`config.mk`:
```
export PLATFORM = ihp-sg13g2
export DESIGN_NAME = mem_port_arbiter
export DESIGN_NICKNAME = d
export VERILOG_FILES = /design/src/rtl/mem_port_arbiter.sv
export SDC_FILE = /design/constraint.sdc
export NUM_CORES = 1
export LEC_CHECK = 0
export BUFFER_PORTS_ARGS = -buffer_cell sg13g2_buf_2
export CAP_MARGIN = 20
export CELL_PAD_IN_SITES_DETAIL_PLACEMENT = 0
export CELL_PAD_IN_SITES_GLOBAL_PLACEMENT = 1
export CORE_MARGIN = 22
export CORE_UTILIZATION = 39
export CTS_CLUSTER_SIZE = 6
export DETAILED_ROUTE_END_ITERATION = 8
export HOLD_SLACK_MARGIN = 0.03
export MAX_ROUTING_LAYER = Metal4
export PLACE_DENSITY_LB_ADDON = 0.1
export SLEW_MARGIN = 10
export SYNTH_ARGS = -nofsm -noshare
export SYNTH_HDL_FRONTEND = slang
export SYNTH_SLANG_ARGS = --single-unit
export TNS_END_PERCENT = 10
```
`constraint.sdc`:
```
create_clock -name clk -period 4.18 [get_ports clk]
set_clock_uncertainty 0.2 [all_clocks]
set_input_delay 0.836 -clock clk [delete_from_list [all_inputs] [get_ports clk]]
set_output_delay 0.836 -clock clk [all_outputs]
set_load 0.005 [all_outputs]
```
`src/rtl/mem_port_arbiter.sv`:
```
// rtl/mem_port_arbiter.sv - round-robin arbiter sharing one memory port between fetch and data requesters
// Registered outputs; each granted transaction ends on mem_ack or after TIMEOUT busy cycles.
module mem_port_arbiter #(
    parameter int          TIMEOUT  = 16,
    parameter logic [31:0] ERR_DATA = 32'hDEADBEEF
) (
    input  logic        clk,
    input  logic        rst,
    input  logic        if_req,
    input  logic [31:0] if_addr,
    output logic [31:0] if_rdata,
    output logic        if_done,
    input  logic        d_req,
    input  logic        d_we,
    input  logic [31:0] d_addr,
    input  logic [31:0] d_wdata,
    output logic [31:0] d_rdata,
    output logic        d_done,
    output logic        mem_req,
    output logic        mem_we,
    output logic [31:0] mem_addr,
    output logic [31:0] mem_wdata,
    input  logic [31:0] mem_rdata,
    input  logic        mem_ack,
    output logic        addr_sel,
    output logic        err
);
    localparam int             CW       = $clog2(TIMEOUT);
    localparam logic [CW-1:0]  CNT_LAST = CW'(TIMEOUT - 1);

    localparam logic [1:0] IDLE   = 2'd0;
    localparam logic [1:0] BUSY_I = 2'd1;
    localparam logic [1:0] BUSY_D = 2'd2;

    logic [1:0]    state;
    logic          last_d;
    logic [CW-1:0] wait_cnt;
    logic          if_ok;
    logic          d_ok;
    logic          grant_d;
    logic          grant_i;
    logic          abort;
    logic          finish;

    // A requester whose done pulse is showing sits out this arbitration round.
    always_comb begin
        if_ok   = if_req & ~if_done;
        d_ok    = d_req & ~d_done;
        grant_d = d_ok & (~if_ok | ~last_d);
        grant_i = if_ok & ~grant_d;
        abort   = (state != IDLE) & ~mem_ack & (wait_cnt == CNT_LAST);
        finish  = (state != IDLE) & (mem_ack | abort);
    end

    always_ff @(posedge clk or posedge rst) begin
        if (rst) begin
            state     <= IDLE;
            last_d    <= 1'b0;
            wait_cnt  <= '0;
            mem_req   <= 1'b0;
            mem_we    <= 1'b0;
            mem_addr  <= 32'd0;
            mem_wdata <= 32'd0;
            addr_sel  <= 1'b0;
            if_done   <= 1'b0;
            d_done    <= 1'b0;
            if_rdata  <= 32'd0;
            d_rdata   <= 32'd0;
            err       <= 1'b0;
        end else begin
            if_done <= 1'b0;
            d_done  <= 1'b0;
            case (state)
                IDLE: begin
                    wait_cnt <= '0;
                    if (grant_d) begin
                        state     <= BUSY_D;
                        last_d    <= 1'b1;
                        mem_req   <= 1'b1;
                        mem_we    <= d_we;
                        mem_addr  <= d_addr;
                        mem_wdata <= d_we ? d_wdata : 32'd0;
                        addr_sel  <= 1'b1;
                    end else if (grant_i) begin
                        state     <= BUSY_I;
                        last_d    <= 1'b0;
                        mem_req   <= 1'b1;
                        mem_we    <= 1'b0;
                        mem_addr  <= if_addr;
                        mem_wdata <= 32'd0;
                        addr_sel  <= 1'b0;
                    end
                end
                BUSY_I, BUSY_D: begin
                    if (finish) begin
                        state   <= IDLE;
                        mem_req <= 1'b0;
                        if (abort)
                            err <= 1'b1;
                        if (state == BUSY_I) begin
                            if_done  <= 1'b1;
                            if_rdata <= abort ? ERR_DATA : mem_rdata;
                        end else begin
                            d_done  <= 1'b1;
                            d_rdata <= abort ? ERR_DATA : (mem_we ? 32'd0 : mem_rdata);
                        end
                    end else begin
                        wait_cnt <= wait_cnt + 1'b1;
                    end
                end
                default: state <= IDLE;
            endcase
        end
    end
endmodule

```
==> flow_summary.toml, run 1 <==
[grt]
grt_pass1_vias = 6050
track_usage_pct = 11.70
grt_max_degree = 17
antenna_found_initial = 0
grt_pass1_wl_mm = 43.03
grt_overflow = 0

[sta]
period_share_pct = 49.56
slew_headroom_pct = 88.00
drv_fanout = 1
tightestPinTransition_ns = 0.3010
timing.hold.ws_ns = 0.07920
setup_viol = 0
layout_setup_ws_ns = 2.109
finalMaxSlewViolations = 0
clock.fmax_mhz = 482.7
hold_violations = 0
rsz0062_at_grt = "false"
tns_ns = 0
period_needed_ns = 2.071

[worst_setup_path]
cpMostUsedCell = "buf_1"
cp_cell_sequence = "buf_2 > nor2b_2 > o21ai_1 > buf_1 > buf_1 > buf_1 > buf_1 > a21oi_1 > a22oi_1"
crit_required_ns = 4.22
critPathArrivalTime_ns = 2.11
crit_family = "buffers and inverters"
reg2reg_depth = 7
path_buf_inv = 5
critPathCaptureType = "flip-flop"
cp_slowest_stage_delay_ns = 0.26
r2r_start = "state[0]$_DFFE_PP0P_"
crit_path_start_kind = "primary input"
critPathKind = "primary input to flip-flop"
rrSetupSlack_ns = 2.40
rr_endpoint = "if_rdata[6]$_DFFE_PP0P_"
slowest_stage = "o21ai_1"
crit_path_max_fanout = 8

[drt]
drt_iter0_markers = 197
wl_metal2_mm = 15.00
vias = 5421
avgViaCountPerCell = 5.394
ant_nets = 0
route.metal4.wl_microns = 368
firstDrtPassIters = 4
wl_per_cell_microns = 29.10
finalWirelength_mm = 29.24
routed-wl-metal3_mm = 13.87
route.detailed.drc = 0

[final_layout]
multi_input_comb_area_sq_um = 3170
fillers = 1637
num_antenna_cells = 0
area_growth_pct = 33.92
final_cell_area_sq_um = 15210
nets = 1129
regArea_sq_um = 6858
layout-drive-gt1-share_pct = 31.94

[clock_tree]
cts-root-buf = "buf_8"
clkTransAtPathRegs_ns = 0.02
clock-sinks = 140
cts_tree = "built"
h-tree-depth = 5
insertion_delay_ns = 0.36
postCtsSetupBuffers = 0
cts.repair.resized = 0
cts_buffer_depth = 3
cts_hold_buf = 0
numCtsBuffers = 49

[pwr]
p_per_area_nw_per_um2 = 375.3
switching_share_pct = 23.75
ir_drop_v = 0.003641
cellInternalPower_mw = 4.352
pwr-share-clk_pct = 28.3
p_seq_share_pct = 49.5
comb_power_share_pct = 22.2
net-switching-power_mw = 1.356
power.total_mw = 5.708
p_leak_nw = 923.1

[placement]
port_buffers = 267
dpl.hpwl_mm = 24.06
gp_congestion = 0.7518
placed_area_sq_um = 13640
dp_slack_ns = 1.764

[status]
violations = "fanout limit"
outcome = "complete, but fails checks"

[die]
rows = 44
initial_core_util_pct = 40.07
fp.dieW_microns = 214.6
core_area_sq_um = 28340
die_y_microns = 214.6
dieArea_sq_um = 46070
io_pins = 268
tapCellCount = 0

[hold_path]
min_from = "mem_wdata[28]$_DFFE_PP0P_"
hold_depth = 2
min_to = "mem_wdata[28]$_DFFE_PP0P_"
min_path_type = "flip-flop to flip-flop"

[synth]
synth_nets = 783
ys_types = 25
synthCells = 649
syn_area_sq_um = 11360
syn_area_per_cell_sq_um = 17.50
synth_warnings = 1
synth_seq_cells = 140
ys_seq_area_share_pct = 60.40

[job]
maxCapViolations = 0
==> routing by layer <==
metal | global-route usage (%) | up-vias | share of wire, %
Metal5 | - | - | 0
Metal4 | 0.1470 | 0 | 1.3
Metal3 | 14.21 | 70 | 47
Metal2 | 19.99 | 2436 | 51
Metal1 | - | 2915 | -
==> final cells by class <==
type	count	area share (%)
flip-flops and latches	140	45.10
multi-input cells	344	20.84
repair buffers	343	19.55
clock buffers	49	9.890
inverters	117	4.188
clock inverters	12	0.4295
==> synthesized netlist by cell type <==
| library cell | n | area share (%) |
|---|---|---|
| a21o_1 | 9 | 1.0 |
| a21oi_1 | 35 | 2.8 |
| a21oi_2 | 2 | 0.26 |
| a22oi_1 | 57 | 5.4 |
| and2_1 | 12 | 0.96 |
| and4_1 | 1 | 0.13 |
| buf_1 | 6 | 0.38 |
| buf_2 | 18 | 1.4 |
| buf_4 | 9 | 1.2 |
| buf_8 | 15 | 3.1 |
| dfrbpq_1 | 140 | 60 |
| inv_1 | 117 | 5.6 |
| mux2_1 | 2 | 0.32 |
| nand2_1 | 73 | 4.7 |
| nand2b_1 | 36 | 2.9 |
| nand3_1 | 11 | 0.88 |
| nand3b_1 | 1 | 0.11 |
| nand4_1 | 2 | 0.19 |
| nor2_1 | 2 | 0.13 |
| nor2_2 | 2 | 0.19 |
| nor2b_1 | 4 | 0.32 |
| nor2b_2 | 1 | 0.11 |
| nor3_1 | 1 | 0.080 |
| o21ai_1 | 92 | 7.4 |
| or2_1 | 1 | 0.080 |
==> registers in the layout, indices dropped and copies added, names as in the netlist <==
register,flops
err,1
mem_we,1
if_done,1
if_rdata,32
d_done,1
d_rdata,32
mem_req,1
last_d,1
wait_cnt,4
mem_addr,32
state,2
mem_wdata,32
==> metrics by stage <==
| stage | util [%] | instances |
|---|---|---|
| after detailed placement | 48.12 | 944 |
| final | 53.66 | 1005 |
| after CTS | 53.66 | 1005 |
| after global routing | 53.66 | 1005 |
| after floorplan | - | 649 |
| after global placement | 48.12 | 944 |
==> power groups by stage <==
stage               registers, mW  logic (mW)  clock network, mW
floorplan                    2.79       0.701                  0
finish                       2.83        1.27               1.61
CTS                          2.84        1.29               1.63
global route                 2.88        1.41               1.70
global placement             2.84        1.26                  0
detailed placement           2.84        1.29                  0
==> how the worst max path moves through the flow <==
stage               start                        to  slack [ns]  cells past startpoint
global placement    d_req  mem_addr[28]$_DFFE_PP0P_        1.81                      9
detailed placement  d_req  mem_addr[24]$_DFFE_PP0P_        1.76                      9
finish              d_req  mem_addr[27]$_DFFE_PP0P_        2.11                      9
global route        d_req  mem_addr[28]$_DFFE_PP0P_        2.03                      9
CTS                 d_req  mem_addr[24]$_DFFE_PP0P_        2.15                      9
floorplan             rst          d_done$_DFF_PP0_        0.55                      1
==> placed cells by master (no fill, tap or decap), types with 12 or more instances in the layout <==
cell | synthesis | routed
a21oi_1 | 35 | 35
a22oi_1 | 57 | 57
buf_16 | 0 | 16
buf_1 | 6 | 76
dfrbpq_1 | 140 | 140
buf_2 | 18 | 267
nand2b_1 | 36 | 36
and2_1 | 12 | 12
o21ai_1 | 92 | 92
buf_8 | 15 | 33
nand2_1 | 73 | 73
inv_1 | 117 | 129
==> worst register-to-register path, stage delays in order (launching register included) <==
cell and delay (ns):
dfrbpq_1 0.26, or2_1 0.18, a21oi_2 0.09, nand2b_1 0.24
buf_1 0.22, buf_1 0.19, buf_1 0.16, a22oi_1 0.11
==> cell families after synthesis <==
group,count (synthesis),synth area share (%)
DFF,140,60.40
buffers and inverters,165,11.70
muxes,2,0.3196
and+or+nand+nor,147,10.72
AOI/OAI and AO/OA,195,16.86
Note: power is estimated with default switching activity, not from simulation.
==> run 2: changes to the inputs <==
- clock period: 4.18 -> 2.1 ns (I/O delays scaled with it)
==> run 2 against run 1 <==
- count of clock-buffer cells in the layout did not move
- non-clock buffer count up 104
- worst hold slack got worse by 0.030 ns
- wire length is 5.0% higher
- the flow still finishes with violations (fanout limit)
- largest cell class unchanged
- first-iteration DRC count rose by 18%
==> flow_summary.toml, run 2 (synthesized netlist as in run 1, its figures left out) <==
[pwr]
p_per_area_nw_per_um2 = 687.0
p_leak_nw = 861.2
ir_drop_v = 0.01573
power.total_mw = 11.55

[drt]
route.detailed.drc = 0
wl_per_cell_microns = 27.68
drt_iter0_markers = 232
finalWirelength_mm = 30.70
avgViaCountPerCell = 5.332
vias = 5913
route.metal4.wl_microns = 701
routed-wl-metal3_mm = 14.44
firstDrtPassIters = 4
ant_nets = 0
wl_metal2_mm = 15.56

[sta]
drv_fanout = 1
slew_headroom_pct = 88.77
finalMaxSlewViolations = 0
timing.hold.ws_ns = 0.04936
hold_violations = 0
tns_ns = 0
period_needed_ns = 1.555
rsz0062_at_grt = "false"
clock.fmax_mhz = 643.3
period_share_pct = 74.02
setup_viol = 0
tightestPinTransition_ns = 0.2815

[grt]
track_usage_pct = 12.20
antenna_found_initial = 0
grt_pass1_wl_mm = 45.67
grt_max_degree = 17
grt_pass1_vias = 6579
grt_overflow = 0

[final_layout]
final_cell_area_sq_um = 16810
final_cell_mix = "buf_2, dfrbpq_1, inv_1"
layout-drive-gt1-share_pct = 29.94
final_common_cell = "buf_2"
area_growth_pct = 48.06
nets = 1233
num_antenna_cells = 0

[placement]
dpl.hpwl_mm = 24.16
placed_area_sq_um = 13760
gp_congestion = 0.7570
port_buffers = 267

[die]
fp.dieW_microns = 214.6
dieArea_sq_um = 46070
die_y_microns = 214.6
tapCellCount = 0
core_area_sq_um = 28340
initial_core_util_pct = 40.07
rows = 44
io_pins = 268

[job]
maxCapViolations = 0

[status]
outcome = "complete, but fails checks"
violations = "fanout limit"

[hold_path]
hold_depth = 3
min_from = "d_wdata[12]"
min_path_type = "primary input to flip-flop"
min_to = "mem_wdata[12]$_DFFE_PP0P_"

[clock_tree]
clkTransAtPathRegs_ns = 0.03
cts_tree = "built"
cts.repair.resized = 0
cts_buffer_depth = 3
h-tree-depth = 5
cts-root-buf = "buf_8"
postCtsSetupBuffers = 0
insertion_delay_ns = 0.36
numCtsBuffers = 49
cts_hold_buf = 87
clock-sinks = 140

[worst_setup_path]
r2r_start = "state[1]$_DFFE_PP0P_"
rrSetupSlack_ns = 0.55
crit_path_max_fanout = 8
critPathKind = "flip-flop to flip-flop"
critPathCaptureType = "flip-flop"
crit_required_ns = 2.14
critPathArrivalTime_ns = 1.60
rr_endpoint = "d_rdata[15]$_DFFE_PP0P_"
crit_path_start_kind = "flip-flop"
reg2reg_depth = 6
==> run 2: cell count changes in the layout (fill, tap and decap cells not counted), sizes merged <==
cell | before | now
dlygate4sd3 | 0 | 91
buf | 392 | 405
==> run 2: stage by stage <==
stage               utilization [%]  instances  setup slack, ns
floorplan                         -        649          0.05131
global placement              48.55        957           0.4177
detailed placement            48.55        957           0.3657
CTS                           59.10       1105           0.5686
global route                  59.33       1109           0.4510
finish                        59.33       1109           0.5455
==> run 2: layout make-up <==
class	instances	area, sq um
multi-input cells	344	3170
fillers	1508	11530
flip-flops and latches	140	6858
clock buffers	49	1504
clock inverters	12	65.32
inverters	117	638.7
repair buffers	447	4578
==> run 2: report_power, final <==
group	internal (mW)	switching (mW)	total [mW]
Sequential	5.18	0.452	5.63
Clock	2.27	0.953	3.23
Combinational	1.34	1.36	2.70
Total	8.79	2.76	11.6
==> run 2: layer usage <==
metal / share of wire (%) / global-route usage [%]
Metal4: 2.3 / 0.2744
Metal2: 51 / 20.81
Metal5: 0 / -
Metal3: 47 / 14.77
==> run 2: worst max-delay path by stage <==
stage / from / to / slack [ns] / cells after the start
after floorplan: rst / d_done$_DFF_PP0_ / 0.05 / 1
after global placement: d_req / mem_wdata[6]$_DFFE_PP0P_ / 0.42 / 8
after detailed placement: d_req / mem_wdata[8]$_DFFE_PP0P_ / 0.37 / 8
after CTS: state[1]$_DFFE_PP0P_ / d_rdata[15]$_DFFE_PP0P_ / 0.57 / 6
after global routing: state[1]$_DFFE_PP0P_ / d_rdata[18]$_DFFE_PP0P_ / 0.45 / 6
final: state[1]$_DFFE_PP0P_ / d_rdata[15]$_DFFE_PP0P_ / 0.55 / 6
==> run 2: critical path: stages (launching register included) <==
cell and delay (ns):
dfrbpq_1 0.26, nor2b_1 0.20, nand2_1 0.29, buf_2 0.19, buf_1 0.15, o21ai_1 0.07
o21ai_1 0.07
==> run 3: changes to the inputs <==
- CORE_UTILIZATION: 39 -> 35
- clock period: 2.1 -> 1.31 ns (I/O delays scaled with it)
==> run 3 against run 2 <==
- the flow still finishes with violations (fanout limit)
- critical path depth up 1
- global-route usage down 0.29 points
- cell area increased by 7.8%
- flip-flop and latch count unchanged
- combinational power increased by 83%
- wire length grew 5.8%
- first-iteration DRC count up 18%
- via count is 4.8% higher
- count of clock-buffer cells in the layout did not move
- critical path type is now primary input to flip-flop
- highest routed layer unchanged
==> flow_summary.toml, run 3 (synthesized netlist as in run 1, its figures left out) <==
[status]
outcome = "complete, but fails checks"
violations = "fanout limit"

[worst_setup_path]
r2r_start = "wait_cnt[1]$_DFFE_PP0P_"
rr_endpoint = "if_rdata[4]$_DFFE_PP0P_"
critPathKind = "primary input to flip-flop"
slowest_stage = "dlygate4sd3_1"
critPathCaptureType = "flip-flop"
cp_cell_sequence = "dlygate4sd3_1 > buf_2 > nand2_1 > buf_4 > buf_1 > nand3_1 > o21ai_1"
crit_path_max_fanout = 8
rrSetupSlack_ns = 0.08
cp_slowest_stage_delay_ns = 0.37
critPathArrivalTime_ns = 1.27
crit_path_start_kind = "primary input"
crit_required_ns = 1.34
reg2reg_depth = 6

[sta]
clock.fmax_mhz = 802.9
setup_viol = 0
tightestPinTransition_ns = 0.2372
finalMaxSlewViolations = 0
period_share_pct = 95.07
layout_setup_ws_ns = 0.06455
rsz0062_at_grt = "false"
period_needed_ns = 1.245
slew_headroom_pct = 90.54
hold_violations = 0
drv_fanout = 1

[placement]
gp_congestion = 0.7507
dpl.hpwl_mm = 24.87
dp_slack_ns = -0.06448
port_buffers = 267
placed_area_sq_um = 14350

[hold_path]
hold_depth = 2
min_from = "mem_wdata[26]$_DFFE_PP0P_"
min_path_type = "flip-flop to flip-flop"
min_to = "mem_wdata[26]$_DFFE_PP0P_"

[die]
tapCellCount = 0
dieArea_sq_um = 50230
initial_core_util_pct = 35.51
die_y_microns = 224.1
rows = 47
core_area_sq_um = 31980
io_pins = 268
fp.dieW_microns = 224.1

[drt]
wl_per_cell_microns = 27.68
vias = 6196
finalWirelength_mm = 32.47
firstDrtPassIters = 4
ant_nets = 0
route.detailed.drc = 0
avgViaCountPerCell = 5.282
drt_iter0_markers = 273

[pwr]
p_per_area_nw_per_um2 = 1056
ir_drop_v = 0.02079
p_leak_nw = 1040
power.total_mw = 19.13

[clock_tree]
clock-sinks = 140
insertion_delay_ns = 0.37
cts_buffer_depth = 3
cts_tree = "built"
h-tree-depth = 5
cts-root-buf = "buf_8"
numCtsBuffers = 49
clkTransAtPathRegs_ns = 0.03

[grt]
grt_pass1_vias = 6784
track_usage_pct = 11.92
antenna_found_initial = 0
grt_max_degree = 17
grt_pass1_wl_mm = 49.36
grt_overflow = 0

[final_layout]
num_antenna_cells = 0
layout-drive-gt1-share_pct = 32.74
regArea_sq_um = 6866
area_growth_pct = 59.63
multi_input_comb_area_sq_um = 3177
final_cell_mix = "buf_2, dfrbpq_1, dlygate4sd3_1"
final_common_cell = "buf_2"
fillers = 1713
nets = 1297
final_cell_area_sq_um = 18130

[job]
maxCapViolations = 0
[run 3: cell count changes in the layout (fill, tap and decap cells not counted), sizes merged]
| cell | previous run | this run |
|---|---|---|
| dlygate4sd3 | 91 | 131 |
| buf | 405 | 429 |
[run 3: per-layer routing]
| layer | GRT usage [%] | vias to the layer above | wire, microns |
|---|---|---|---|
| Metal1 | - | 3260 | - |
| Metal5 | - | - | 0 |
| Metal2 | 21.56 | 2854 | 17760 |
| Metal3 | 13.67 | 82 | 14300 |
| Metal4 | 0 | 0 | 417 |
[run 3: critical path, delay by kind of cell]
kind                   cells  cell delay [ns]
AND/OR/NAND/NOR            2             0.18
buffers and inverters      4             0.77
AO/OA/AOI/OAI              1             0.06
[run 3: area by class of cell]
class | count | area share (%)
Multi-Input combinational cell | 344 | 17.53
Sequential cell | 140 | 37.87
Inverter | 117 | 3.543
Clock inverter | 12 | 0.3603
Clock buffer | 49 | 8.297
Timing Repair Buffer | 511 | 32.40
[run 3: how the worst max path moves through the flow]
stage                             from                   endpoint  slack, ns  cells past startpoint
3_5_place_dp                     d_req  mem_wdata[20]$_DFFE_PP0P_      -0.06                      7
3_3_place_gp                     d_req  mem_wdata[17]$_DFFE_PP0P_     -0.008                      7
4_1_cts        wait_cnt[1]$_DFFE_PP0P_    if_rdata[6]$_DFFE_PP0P_      0.006                      6
2_1_floorplan                      rst           d_done$_DFF_PP0_       0.03                      1
5_1_grt                        mem_ack    d_rdata[22]$_DFFE_PP0P_      0.006                      7
6_report                       mem_ack    d_rdata[24]$_DFFE_PP0P_       0.06                      7
[run 3: repair_timing]
item	CTS	global route
endpoints found under the setup margin	3	54
hold endpoints to repair	140	0
hold buffers	131	0
pin swaps	1	2
setup buffers	0	2
gates cloned	0	0
resized for setup	1	10
[run 3: report_power, final]
group / switching, mW / internal [mW]
Combinational: 2.32 / 2.62
Sequential: 0.684 / 8.31
Clock: 1.56 / 3.64
Total: 4.56 / 14.6
[run 3: per-stage QoR]
stage               util [%]  cells  hold slack, ns  setup TNS [ns]
floorplan                  -    649         0.07017               0
global route           56.69   1173          0.1007               0
global placement       44.86    979         0.07262        -0.01575
CTS                    56.48   1171         0.08498               0
finish                 56.69   1173         0.08068               0
detailed placement     44.86    979         0.07768          -1.089
